==> config.mk <==
export PLATFORM = asap7
export DESIGN_NAME = uart_rx_deframer_flat
export DESIGN_NICKNAME = d
export VERILOG_FILES = /design/src/rtl/uart_rx_deframer_if.sv /design/src/rtl/uart_rx_deframer.sv /design/src/flat_wrapper.sv
export SDC_FILE = /design/constraint.sdc
export NUM_CORES = 1
export LEC_CHECK = 0
export ABC_AREA = 1
export CORE_MARGIN = 1
export CORE_UTILIZATION = 45
export CORNER = TC
export CTS_CLUSTER_DIAMETER = 30
export DETAILED_ROUTE_END_ITERATION = 10
export DONT_BUFFER_PORTS = 1
export PLACE_DENSITY = 0.69
export SYNTH_ARGS = -nofsm -noshare
export SYNTH_HDL_FRONTEND = slang
export SYNTH_SLANG_ARGS = --single-unit
==> constraint.sdc <==
# times in ps, capacitances in fF
create_clock -name i_Clk -period 740 [get_ports i_Clk]
set_input_delay 74 -clock i_Clk [delete_from_list [all_inputs] [get_ports i_Clk]]
set_output_delay 74 -clock i_Clk [all_outputs]
set_load 10 [all_outputs]
==> src/rtl/uart_rx_deframer_if.sv <==
// Serial-in / word-out bundle of the UART receive framer.
// Handshake: o_valid and o_frame_err are single-cycle strobes with no ready.
// The consumer must take o_data in the o_valid cycle. o_data also stays valid until the next good frame.
interface uart_rx_deframer_if #(
  parameter int DATA_BITS = 8
);
  logic                 i_sig;
  logic                 i_is_fe;
  logic [DATA_BITS-1:0] o_data;
  logic                 o_valid;
  logic                 o_frame_err;
  logic                 o_busy;
  logic [1:0]           o_state;

  modport master (
    output i_sig, i_is_fe,
    input  o_data, o_valid, o_frame_err, o_busy, o_state
  );

  modport slave (
    input  i_sig, i_is_fe,
    output o_data, o_valid, o_frame_err, o_busy, o_state
  );
endinterface

==> src/rtl/uart_rx_deframer.sv <==
// UART receive framer: start-bit check at mid-bit, LSB-first data sampling at bit
// centres, stop-bit check, then a one-cycle valid or framing-error strobe.
module uart_rx_deframer #(
  parameter int CLKS_PER_BIT = 868,
  parameter int DATA_BITS    = 8
) (
  input  logic              i_Clk,
  input  logic              i_reset,
  uart_rx_deframer_if.slave bus
);
  localparam int HALF = CLKS_PER_BIT / 2;
  localparam int CW   = $clog2(CLKS_PER_BIT);
  localparam int IW   = $clog2(DATA_BITS + 1);

  localparam logic [CW-1:0] CNT_HALF = CW'(HALF - 1);
  localparam logic [CW-1:0] CNT_FULL = CW'(CLKS_PER_BIT - 1);
  localparam logic [IW-1:0] IDX_LAST = IW'(DATA_BITS - 1);

  typedef enum logic [1:0] {
    IDLE  = 2'd0,
    START = 2'd1,
    DATA  = 2'd2,
    STOP  = 2'd3
  } state_t;

  state_t               state_q, state_d;
  logic [CW-1:0]        cnt_q, cnt_d;
  logic [IW-1:0]        idx_q, idx_d;
  logic [DATA_BITS-1:0] shift_q, shift_d;
  logic [DATA_BITS-1:0] data_q, data_d;
  logic                 valid_q, valid_d;
  logic                 ferr_q, ferr_d;

  always_ff @(posedge i_Clk or posedge i_reset) begin
    if (i_reset) begin
      state_q <= IDLE;
      cnt_q   <= '0;
      idx_q   <= '0;
      shift_q <= '0;
      data_q  <= '0;
      valid_q <= 1'b0;
      ferr_q  <= 1'b0;
    end else begin
      state_q <= state_d;
      cnt_q   <= cnt_d;
      idx_q   <= idx_d;
      shift_q <= shift_d;
      data_q  <= data_d;
      valid_q <= valid_d;
      ferr_q  <= ferr_d;
    end
  end

  always_comb begin
    state_d = state_q;
    cnt_d   = cnt_q + 1'b1;
    idx_d   = idx_q;
    shift_d = shift_q;
    data_d  = data_q;
    valid_d = 1'b0;
    ferr_d  = 1'b0;
    case (state_q)
      IDLE: begin
        cnt_d = '0;
        idx_d = '0;
        if (bus.i_is_fe) state_d = START;
      end
      START: begin
        // A line that is high again at mid-start was a glitch, not a start bit.
        if (cnt_q == CNT_HALF) begin
          cnt_d   = '0;
          state_d = bus.i_sig ? IDLE : DATA;
        end
      end
      DATA: begin
        if (cnt_q == CNT_FULL) begin
          cnt_d   = '0;
          shift_d = {bus.i_sig, shift_q[DATA_BITS-1:1]};
          idx_d   = idx_q + 1'b1;
          if (idx_q == IDX_LAST) begin
            idx_d   = '0;
            state_d = STOP;
          end
        end
      end
      STOP: begin
        // Leaving at mid-stop-bit gives half a bit of slack for the next start edge.
        if (cnt_q == CNT_FULL) begin
          cnt_d   = '0;
          state_d = IDLE;
          if (bus.i_sig) begin
            valid_d = 1'b1;
            data_d  = shift_q;
          end else begin
            ferr_d  = 1'b1;
          end
        end
      end
      default: state_d = IDLE;
    endcase
  end

  assign bus.o_data      = data_q;
  assign bus.o_valid     = valid_q;
  assign bus.o_frame_err = ferr_q;
  assign bus.o_busy      = (state_q != IDLE);
  assign bus.o_state     = state_q;
endmodule
==> src/flat_wrapper.sv <==
// flat-port wrapper written by rule: the top's interface ports become plain ports
module uart_rx_deframer_flat 
#(
  parameter int CLKS_PER_BIT = 868,
  parameter int DATA_BITS    = 8
)
  (i_Clk, i_reset, bus_i_sig, bus_i_is_fe, bus_o_data, bus_o_valid, bus_o_frame_err, bus_o_busy, bus_o_state);
  uart_rx_deframer_if #(.DATA_BITS(DATA_BITS)) bus_i ();
  input  logic i_Clk;
  input  logic i_reset;
  input wire logic [$bits(bus_i.i_sig)-1:0] bus_i_sig;
  input wire logic [$bits(bus_i.i_is_fe)-1:0] bus_i_is_fe;
  output wire logic [$bits(bus_i.o_data)-1:0] bus_o_data;
  output wire logic [$bits(bus_i.o_valid)-1:0] bus_o_valid;
  output wire logic [$bits(bus_i.o_frame_err)-1:0] bus_o_frame_err;
  output wire logic [$bits(bus_i.o_busy)-1:0] bus_o_busy;
  output wire logic [$bits(bus_i.o_state)-1:0] bus_o_state;
  assign bus_i.i_sig = bus_i_sig;
  assign bus_i.i_is_fe = bus_i_is_fe;
  assign bus_o_data = bus_i.o_data;
  assign bus_o_valid = bus_i.o_valid;
  assign bus_o_frame_err = bus_i.o_frame_err;
  assign bus_o_busy = bus_i.o_busy;
  assign bus_o_state = bus_i.o_state;
  uart_rx_deframer #(.CLKS_PER_BIT(CLKS_PER_BIT), .DATA_BITS(DATA_BITS)) u_core (.i_Clk(i_Clk), .i_reset(i_reset), .bus(bus_i));
endmodule
# After elaboration in Yosys (flattened, before gate mapping)
# Index checks and enable logic that the tools add are counted.
dict set report op_classes {
  n_addsub 2
  muxes 19
  eq_ne 11
  reduce_logical 8
}
# operator n
set ops {}
lappend ops {{$pmux 10 s3} 1}
lappend ops {{$mux 10} 2}
lappend ops {{$mux 2} 6}
lappend ops {{$add 10x1->10 const B} 1}
lappend ops {{$eq 10x10->1 const B} 1}
lappend ops {{$eq 10x9->1 const B} 1}
lappend ops {{$mux 4} 2}
lappend ops {{$ne 2x1->1 const B} 4}
lappend ops {{$pmux 2 s4} 1}
lappend ops {{$pmux 4 s2} 1}
lappend ops {{$mux 1} 6}
lappend ops {{$reduce_and 5->1} 1}
lappend ops {{$add 4x1->4 const B} 1}
lappend ops {{$eq 2x2->1 const B} 2}
lappend ops {{$eq 4x3->1 const B} 1}
lappend ops {{$reduce_and 2->1} 2}
lappend ops {{$reduce_bool 2->1} 2}
lappend ops {{$reduce_and 3->1} 1}
lappend ops {{$eq 2x1->1 const B} 1}
lappend ops {{$logic_not 2->1} 1}
lappend ops {{$ne 2x2->1 const B} 1}
lappend ops {{$reduce_or 2->1} 1}
dict set report word_totals {
  word_cells 47
  reg_bits 34
}

# Logic depth before layout (Yosys ltp)
# Gate-level depths: netlist of the first run.
dict set report logic_depth {
  ltp_word 4
  ltp_mapped 8
  mapped_depth_nobuf 7
}

# Worst setup path before layout of the first run
# Ideal clock, no wire load.
dict set report synth_timing {
  path_type {register to register}
  startpoint {reg u_core.cnt_q[2]}
  endpoint {reg u_core.shift_q[6]}
  arrival_ps 219.0
  synth_period_minus_slack_ps 247.5
  slack_ps 492.5
  n_path_buf 0
  stages_incl_launch_ff 8
  cell_sequence {DFFASRHQNx1 AND2x4 NAND2x2 INVx2 NAND2x2 INVx2 AO21x1 OAI21x1}
}
dict set report synth_via {
  elab_chain_cells 2
}
# element line_no
set synth_lines {}
lappend synth_lines {{start, declared} uart_rx_deframer.sv:27} ;# logic [CW-1:0] cnt_q, cnt_d;
lappend synth_lines {{start signal, assigned} uart_rx_deframer.sv:45} ;# cnt_q <= cnt_d;
lappend synth_lines {{$eq 10x10->1} uart_rx_deframer.sv:76} ;# if (cnt_q == CNT_FULL) begin
lappend synth_lines {{$reduce_and 2->1 (no source line)} --}
lappend synth_lines {{end signal, assigned} uart_rx_deframer.sv:47} ;# shift_q <= shift_d;
lappend synth_lines {{end, declared} uart_rx_deframer.sv:29} ;# logic [DATA_BITS-1:0] shift_q, shift_d;
# No other way between the ends.
# A chain may end at the register's enable or synchronous reset.

# Final worst setup path of the first run
dict set report layout_timing {
  startpoint {reg u_core.state_q[0] (netlist: u_core.bus.o_state[0])}
  endpoint {out bus_o_busy}
}
dict set report layout_via {
  elab_chain_cells 1
}
# element line_no
set layout_lines {}
lappend layout_lines {{start, declared} uart_rx_deframer.sv:26} ;# state_t state_q, state_d;
lappend layout_lines {{start signal, assigned} uart_rx_deframer.sv:44} ;# state_q <= state_d;
lappend layout_lines {{$reduce_bool 2->1} uart_rx_deframer.sv:106} ;# assign bus.o_busy = (state_q != IDLE);
lappend layout_lines {{end, declared} flat_wrapper.sv:16} ;# output wire logic [$bits(bus_i.o_busy)-1:0] bus_o_busy;
# No other way between the ends.

==> results of run 1 <==
[cells by family (layout without fill, tap and decap cells)]
kind of cell,Yosys count,after routing,share of synthesized area
other,1,34,0.00164
DFF,34,34,0.484
and+or+nand+nor,69,69,0.267
xor gates and xnor gates,2,2,0.0126
AOI/OAI and AO/OA,40,40,0.163
buffers and inverters,36,41,0.0717
[cell type report]
| cell class | count | area, um2 | area share |
|---|---|---|---|
| multi-input combinational | 111 | 11.8 | 0.393 |
| tap | 56 | 1.63 | 0.0545 |
| clock buffer | 7 | 0.510 | 0.0170 |
| timing repair buffer | 1 | 0.0875 | 0.00292 |
| tie | 34 | 1.49 | 0.0497 |
| inverter | 33 | 1.56 | 0.0521 |
| sequential | 34 | 12.9 | 0.430 |
[state kept, by name (all words and copies together) (netlist names)]
signal and cells:
u_core.cnt_q 10, u_core.bus.o_valid 1, u_core.bus.o_state 2, u_core.bus.o_data 8, u_core.bus.o_frame_err 1, u_core.idx_q 4
u_core.shift_q 8
[routing by layer]
| layer | global-route usage | up-vias | part of all wire |
|---|---|---|---|
| M2 | 0.123 | 905 | 0.41 |
| M5 | 0.0172 | 0 | 0.031 |
| M3 | 0.109 | 63 | 0.51 |
| M7 | 0 | - | 0 |
| M1 | - | 617 | - |
| M4 | 0.0164 | 14 | 0.050 |
| M6 | 0 | 0 | 0 |
[cell usage after synthesis, types with 2 or more instances]
cell and n:
NAND2x1 12, NAND2x2 5, OAI21x1 20, AOI21x1 6, OA21x2 2, NAND3x1 6
AND2x2 3, INVx2 3, INVx1 29, AO21x1 11, NOR2x2 3, AND3x1 8
DFFASRHQNx1 34, OR3x1 10, NOR2x1 18
[power by group through the flow]
stage / clock network (uW) / logic, uW / registers (uW)
finish: 26.1 / 2.65 / 35.2
global route: 27.7 / 2.98 / 35.1
CTS: 26.6 / 2.63 / 35.2
detailed placement: 0 / 2.63 / 36.4
global placement: 0 / 2.63 / 36.4
floorplan: 0 / 2.27 / 36.4
[how the worst max path moves through the flow]
stage / to / slack (ps) / cells past startpoint
6_report: bus_o_busy / 437 / 1
3_5_place_dp: u_core.shift_q[7]$_DFFE_PP0P_ / 456 / 5
2_1_floorplan: u_core.shift_q[6]$_DFFE_PP0P_ / 492 / 7
4_1_cts: bus_o_busy / 434 / 1
3_3_place_gp: u_core.shift_q[7]$_DFFE_PP0P_ / 460 / 5
5_1_grt: bus_o_busy / 428 / 1
[through the flow]
step / total power, uW / area (um2) / instances
floorplan: 38.7 / 28.1 / 215
global placement: 39.0 / 29.4 / 269
detailed placement: 39.0 / 29.4 / 269
CTS: 64.4 / 29.9 / 276
global route: 65.8 / 29.9 / 276
finish: 63.9 / 29.9 / 276
==> results.txt, run 1 <==
Core footprint -> 57.6 um2
Post-DP HPWL -> 291 um
Area leader, netlist -> DFFASRHQNx1
Vias per inst -> 5.79
Area of the die -> 93.9 um2
CTS root buffer -> BUFx2
Reg2Reg Setup Slack -> 449 ps
Synthesized area per cell -> 0.146 um2
Layout filler cell count -> 334
CP peak stage delay -> 102 ps
Max IR drop VDD -> 0.652 mV
Synth-to-layout area growth -> 12.5%
YS warnings -> 1
Die Span X -> 9.69 um
Crit-path max FO -> 8
Cts hold-fix bufs -> 0
Post-Syn Area -> 26.6 um2
RePlAce Congestion -> 0.541
Primary FF master, synth -> DFFASRHQNx1
M2 WL -> 156 um
Routed M4 length -> 19 um
Worst slew pin tran -> 111 ps
Share of the synthesized area in the top cell type -> 0.484
1st-pass router iterations -> 2
Die Y -> 9.69 um
Drt wl/cell -> 1.39 um
Worst setup path startpoint -> u_core.bus.o_state[0]$_DFFE_PP0P_
Vias in the first global route -> 1513
Top delay family on crit path -> flip-flops
RSZ-0062 raised after global routing -> no
Min cycle time layout -> 303 ps
Row count -> 28
Hold WS -> 27.8 ps
Worst-skew pair later-pin latency -> 50 ps
Total track usage -> 0.0545
Crit-path cells -> NAND2x1
CTS resizes -> 0
Longest Clk Path Bufs -> 2
Power Dens Cells -> 2130 nW/um2
Residual DRC -> 0
Global route overflow -> 0
PortBufs -> 0
Combinational fraction of design power -> 0.041
Bufs and invs on worst path -> 0
Final worst-path setup slack -> 437 ps
Sw Pwr -> 19.0 uW
Final setup skew -> 4.94 ps
Startpoint class of the critical path -> flop
M3 wire length -> 194 um
Drt total wl -> 383 um
Sequential fraction of design power -> 0.550
Hold Path Depth -> 1
Post-synth ARST share -> 1.00
Slew margin rel. -> 0.652
Crit Path Category -> reg -> out
First-pass GRT wire length -> 678 um
DRT iter0 DRCs -> 28
Cts bufs inserted -> 5
Dominant cells by area after synthesis -> DFFASRHQNx1 (48%), OAI21x1 (8.8%), NOR2x1 (5.9%), INVx1 (4.8%), NAND2x1 (3.9%)
Synth Instances -> 182
Reg2reg start -> u_core.bus.o_state[1]$_DFFE_PP0P_
Clock power share -> 0.408
# clock sinks -> 34
Post-placement setup slack -> 456 ps
Vias -> 1599
Final #Nets -> 224
Hold path startpoint -> bus_i_sig
Most frequent cells in the layout -> DFFASRHQNx1 (34), TIEHIx1 (34), INVx1 (29), OAI21x1 (20), NOR2x1 (18)
Status -> complete, no violations
I/O pin count -> 17
Initial core utilization -> 0.463
Share of layout cells above drive strength 1 -> 0.127
Final design utilization -> 0.520
Crit path arrival time -> 229 ps
CTS tree -> done
Fmax -> 3.30 GHz
Hold Vio Cnt, Final -> 0
Final period utilization -> 0.410
Crit-path slowest cell -> DFFASRHQNx1
Critical path endpoint category -> output port
Seq/Total Area, Yosys -> 0.484
Reg-to-reg endpoint -> u_core.shift_q[7]$_DFFE_PP0P_
Endpoints failing setup -> 0
Final Slew Violations -> 0
R2R cell count -> 5
Fin Setup TNS -> 0 ps
Cell variety after synth -> 27
Reg clk slew, reported paths -> 28 ps
H-tree depth -> 2
Leak Pwr -> 0.0217 uW
Largest net degree at the start of global routing -> 35
Critical Path RT -> 666 ps
Cell-internal power -> 44.9 uW
Post-DRT Antenna Nets -> 0
MaxCap Viol Count -> 0
Seq cells post-synth -> 34
Postcts setup bufs -> 0
Sw frac -> 0.297
Worst Hold Endpoint -> u_core.shift_q[7]$_DFFE_PP0P_
Ant diodes -> 0
Hold/Removal Path Class -> in -> reg
Power figures use the tool's default switching activity.
==> run 2: changes to the inputs <==
--- a/config.mk
+++ b/config.mk
@@ -12,7 +12,7 @@
 export CTS_CLUSTER_DIAMETER = 30
 export DETAILED_ROUTE_END_ITERATION = 10
 export DONT_BUFFER_PORTS = 1
-export PLACE_DENSITY = 0.69
+export PLACE_DENSITY = 0.71
 export SYNTH_ARGS = -nofsm -noshare
 export SYNTH_HDL_FRONTEND = slang
 export SYNTH_SLANG_ARGS = --single-unit
==> constraint.sdc (replaced) <==
# times in ps, capacitances in fF
create_clock -name i_Clk -period 270 [get_ports i_Clk]
set_input_delay 27 -clock i_Clk [delete_from_list [all_inputs] [get_ports i_Clk]]
set_output_delay 27 -clock i_Clk [all_outputs]
set_load 10 [all_outputs]
==> results.txt, run 2 (synthesis results as in run 1) <==
Total track usage -> 0.0577
CTS root buffer -> BUFx2
Hold/Removal Path Class -> in -> async
DP Area -> 30.5 um2
Share of layout cells above drive strength 1 -> 0.190
Number of flip-flops in the largest register -> 10
Fin Setup TNS -> 0 ps
Power Dens Cells -> 6400 nW/um2
Worst slew pin tran -> 107 ps
Residual DRC -> 0
Total power -> 202 uW
1st-pass router iterations -> 3
Critical path endpoint category -> flop
Final Slew Violations -> 0
Cts bufs inserted -> 5
Slew margin rel. -> 0.667
Area of the die -> 93.9 um2
Synth-to-layout area growth -> 18.7%
Min cycle time layout -> 257 ps
Longest Clk Path Bufs -> 2
H-tree depth -> 2
Die Span X -> 9.69 um
RSZ-0062 raised after global routing -> no
Routed M4 length -> 26 um
Post-placement setup slack -> 16.9 ps
Fin cells -> 293
CP peak stage delay -> 79 ps
Postcts setup bufs -> 0
Cts hold-fix bufs -> 4
Bufs and invs on worst path -> 1
Crit Path Category -> reg -> reg
Row count -> 28
CTS resizes -> 0
MaxCap Viol Count -> 0
Hold Vio Cnt, Final -> 0
Global route overflow -> 0
Reg clk slew, reported paths -> 33 ps
Ant diodes -> 0
PortBufs -> 0
Status -> complete, no violations
Max IR drop VDD -> 2.72 mV
Final worst-path setup slack -> 13.0 ps
Largest reg by FF count -> u_core.cnt_q
Crit-path slowest cell -> DFFASRHQNx1
Critical Path RT -> 301 ps
Drt total wl -> 402 um
Startpoint class of the critical path -> flop
M2 WL -> 162 um
Vias per inst -> 5.65
CTS tree -> done
# clock sinks -> 34
Placed instance count -> 281
DRT iter0 DRCs -> 49
Post-DRT Antenna Nets -> 0
Endpoints failing setup -> 0
Post-DP HPWL -> 308 um
First-pass GRT wire length -> 717 um
M3 wire length -> 201 um
Vias in the first global route -> 1580
Leak Pwr -> 0.0250 uW
Final period utilization -> 0.952
I/O pin count -> 17
Initial core utilization -> 0.463
Largest net degree at the start of global routing -> 35
RePlAce Congestion -> 0.523
Vias -> 1656
Core footprint -> 57.6 um2
Final #Nets -> 240
Fin area -> 31.6 um2
Drt wl/cell -> 1.37 um
Die Y -> 9.69 um
Crit path arrival time -> 288 ps
Final setup skew -> 5.74 ps
Fmax -> 3.89 GHz
Crit-path max FO -> 10
Worst-skew pair later-pin latency -> 51 ps
Most frequent cells in the layout -> DFFASRHQNx1 (34), TIEHIx1 (34), INVx1 (29), OAI21x1 (20), NOR2x1 (18)
Crit-path cells -> NOR2x1 > AND3x2 > NAND2x2 > INVx2 > AO21x1 > OAI21x1
Top delay family on crit path -> simple AND/OR/NAND/NOR gates
run 2: metrics by stage:
| stage | utilization | hold WS (ps) |
|---|---|---|
| final | 0.549 | 5.20 |
| after global routing | 0.549 | 7.56 |
| after CTS | 0.549 | 7.22 |
| after detailed placement | 0.530 | 38.1 |
| after global placement | 0.530 | 38.0 |
| after floorplan | - | 36.0 |
run 2: final timing paths:
check	start	end	slack, ps	cells past startpoint
max	u_core.cnt_q[6]$_DFF_PP0_	u_core.shift_q[6]$_DFFE_PP0P_	13	6
min in group i_Clk	bus_i_sig	u_core.bus.o_frame_err$_DFF_PP0_	12	4
max in group asynchronous	i_reset	u_core.idx_q[3]$_DFFE_PP0P_	229	3
min	i_reset	u_core.cnt_q[0]$_DFF_PP0_	5	3
max reg2reg	u_core.cnt_q[6]$_DFF_PP0_	u_core.shift_q[6]$_DFFE_PP0P_	13	6
min reg2reg	u_core.shift_q[3]$_DFFE_PP0P_	u_core.shift_q[2]$_DFFE_PP0P_	54	1
run 2: area by class of cell:
type                    count  area, um2
inverters                  33       1.56
clock buffers               8      0.816
fillers                   299       26.0
multi-input cells         111       11.8
flip-flops and latches     34       12.9
tie cells                  34       1.49
well taps                  56       1.63
repair buffers             17       1.43
run 2: power breakdown:
group | switching, uW | total, uW | internal, uW
Clock | 47.7 | 97.9 | 50.2
Sequential | 0 | 96.3 | 96.3
Combinational | 6.99 | 8.12 | 1.11
run 2: metal layers:
metal | vias up | global-route usage | part of all wire
M7 | - | 0 | 0
M6 | 0 | 0 | 0
M5 | 0 | 0.0189 | 0.027
M4 | 14 | 0.0169 | 0.065
M3 | 64 | 0.113 | 0.50
M2 | 928 | 0.134 | 0.40
M1 | 650 | - | -
run 2: worst reg2reg max path: cells and delay by family, from the launching register on:
kind	cells	stage delay [ps]
flops	1	79
simple gates	3	89
buf+inv	1	29
compound gates	2	39
==> run 3: changes to the inputs <==
--- a/config.mk
+++ b/config.mk
@@ -5,7 +5,6 @@
 export SDC_FILE = /design/constraint.sdc
 export NUM_CORES = 1
 export LEC_CHECK = 0
-export ABC_AREA = 1
 export CORE_MARGIN = 1
 export CORE_UTILIZATION = 45
 export CORNER = TC
==> results.txt, run 3 <==
PortBufs -> 0
Dominant cells by area after synthesis -> DFFASRHQNx1 (53%), NAND2x1 (5.4%), AOI21x1 (5.2%), AND2x2 (4.3%), OA21x2 (4.2%)
Row count -> 27
Hold WS -> 5.41 ps
Most frequent cells in the layout -> DFFASRHQNx1 (34), TIEHIx1 (34), BUFx3 (27), INVx1 (21), NAND2x1 (15)
YS warnings -> 1
Final period utilization -> 0.988
Final Slew Violations -> 0
Critical Path Sink -> u_core.bus.o_data[4]$_DFFE_PP0P_
Min cycle time layout -> 267 ps
Seq/Total Area, Yosys -> 0.527
Fmax -> 3.75 GHz
Top delay family on crit path -> simple AND/OR/NAND/NOR gates
Global route overflow -> 0
Crit-path max FO -> 16
Leak Pwr -> 0.0230 uW
RePlAce Congestion -> 0.522
Post-DP HPWL -> 280 um
Post-Syn Area -> 24.5 um2
Post-DRT Antenna Nets -> 0
M3 wire length -> 205 um
Largest reg by FF count -> u_core.cnt_q
Area leader, netlist -> DFFASRHQNx1
CTS tree -> done
Critical Path RT -> 305 ps
First-pass GRT wire length -> 669 um
Area of the die -> 87.9 um2
Crit Path Category -> reg -> reg
Vias per inst -> 5.66
Hold/Removal Path Class -> in -> async
Post-synth ARST share -> 1.00
Synth-to-layout area growth -> 24.3%
Initial core utilization -> 0.457
H-tree depth -> 2
Vias -> 1578
Die Y -> 9.37 um
Longest Clk Path Bufs -> 2
Most frequent cell after synthesis -> DFFASRHQNx1
CTS root buffer -> BUFx2
Die Span X -> 9.37 um
CP peak stage delay -> 72 ps
Reg-to-reg endpoint -> u_core.bus.o_data[4]$_DFFE_PP0P_
Drt wl/cell -> 1.41 um
Total track usage -> 0.0599
Critical path endpoint category -> flop
Worst-skew pair later-pin latency -> 52 ps
Worst setup path startpoint -> u_core.cnt_q[8]$_DFF_PP0_
Drt total wl -> 392 um
Number of flip-flops in the largest register -> 10
Startpoint class of the critical path -> flop
M2 WL -> 142 um
Status -> complete, no violations
I/O pin count -> 17
Residual DRC -> 0
Ant diodes -> 0
R2R cell count -> 4
Final setup skew -> 5.28 ps
Primary FF master, synth -> DFFASRHQNx1
Worst slew pin tran -> 105 ps
RSZ-0062 raised after global routing -> yes
Reg clk slew, reported paths -> 32 ps
1st-pass router iterations -> 4
Bufs and invs on worst path -> 1
Crit path arrival time -> 302 ps
Slew margin rel. -> 0.673
Final #Nets -> 228
Largest net degree at the start of global routing -> 35
Core footprint -> 53.5 um2
Max IR drop VDD -> 2.32 mV
Synth Instances -> 160
Endpoints failing setup -> 0
MaxCap Viol Count -> 0
Most instantiated cells after synthesis -> DFFASRHQNx1 (34), INVx1 (22), NAND2x1 (15)
# clock sinks -> 34
Worst path depth -> 4
Power Dens Cells -> 9940 nW/um2
DRT iter0 DRCs -> 52
Routed M4 length -> 31 um
Reg2Reg Setup Slack -> 3 ps
Crit-path slowest cell -> AND5x2
Cts bufs inserted -> 5
Hold Vio Cnt, Final -> 0
Share of the synthesized area in the top cell type -> 0.527
Reg2reg start -> u_core.cnt_q[8]$_DFF_PP0_
Seq cells post-synth -> 34
Synthesized area per cell -> 0.153 um2
Total power -> 302 uW
Cell variety after synth -> 29
Share of layout cells above drive strength 1 -> 0.329
Vias in the first global route -> 1539
Crit-path cells -> INVx1 > AND4x1 > AND5x2 > OA21x2
[run 3: cell types whose count changed after synthesis, moves of 4 or more]
cell	delta
NAND3x1	-6
NAND2x2	-5
INVx1	-7
OAI21x1	-18
NOR2x1	-14
AND4x1	+4
AOI21x1	+5
AND2x2	+9
OR3x1	-5
OA21x2	+8
AO21x1	-6
[run 3: how the worst min path moves through the flow]
| stage | endpoint | slack (ps) | cells after the start |
|---|---|---|---|
| after floorplan | u_core.bus.o_valid$_DFF_PP0_ | 29 | 1 |
| after global placement | u_core.bus.o_valid$_DFF_PP0_ | 30 | 1 |
| after detailed placement | u_core.bus.o_valid$_DFF_PP0_ | 31 | 1 |
| after CTS | u_core.bus.o_state[0]$_DFFE_PP0P_ | 5 | 3 |
| after global routing | u_core.bus.o_state[0]$_DFFE_PP0P_ | 4 | 3 |
| final | u_core.cnt_q[3]$_DFF_PP0_ | 5 | 3 |
[run 3: final cells by class]
class / instances / area, um2
clock buffers: 8 / 0.816
fillers: 290 / 23.1
inverters: 23 / 1.05
multi-input cells: 95 / 9.93
flip-flops and latches: 34 / 12.9
well taps: 54 / 1.57
tie cells: 34 / 1.49
repair buffers: 31 / 2.65
[run 3: per-layer routing]
layer  share of wire  global-route usage  up-vias
M1                 -                   -      625
M2              0.36               0.126      864
M3              0.52               0.124       71
M4             0.079              0.0192       18
M5             0.033              0.0231        0
M6                 0                   0        0
M7                 0                   0        -
[run 3: timing repair]
item                                    in CTS  in global routing
endpoints found under the hold margin       38                  0
setup buffers                                0                  4
hold buffers                                 4                  0
pin swaps                                    2                  3
resized for setup                            2                  2
endpoints found under the setup margin      14                 16
[run 3: tightest hold or removal path, delay by kind of cell]
family,cells,cell delay (ps)
buffers and inverters,3,67
[run 3: through the flow]
| step | worst slack [ps] | utilization | cell area, um2 | instances | TNS (ps) |
|---|---|---|---|---|---|
| floorplan | -4.55 | - | 26.0 | 193 | -20.0 |
| global placement | -0.419 | 0.539 | 28.9 | 263 | -0.419 |
| detailed placement | -1.34 | 0.539 | 28.9 | 263 | -1.34 |
| CTS | 0.445 | 0.561 | 30.0 | 275 | 0 |
| global route | -2.94 | 0.568 | 30.4 | 279 | -3.46 |
| finish | 3.14 | 0.568 | 30.4 | 279 | 0 |
[run 3: report_power, final]
group          total [uW]  switching, uW  internal (uW)  leakage, uW
logic                98.5           59.5           38.9       0.0172
clock network        99.1           49.0           50.2     0.000955
registers             104           9.53           94.9      0.00483
total                 302            118            184       0.0230
[run 3: cell families (layout without fill, tap and decap cells)]
family,after synthesis,count (layout),synth area share
AO/OA/AOI/OAI,30,30,0.131
XOR/XNOR,3,3,0.0203
buffers and inverters,30,62,0.0673
flip-flops,34,34,0.527
other,1,34,0.00179
AND/OR/NAND/NOR,62,62,0.253
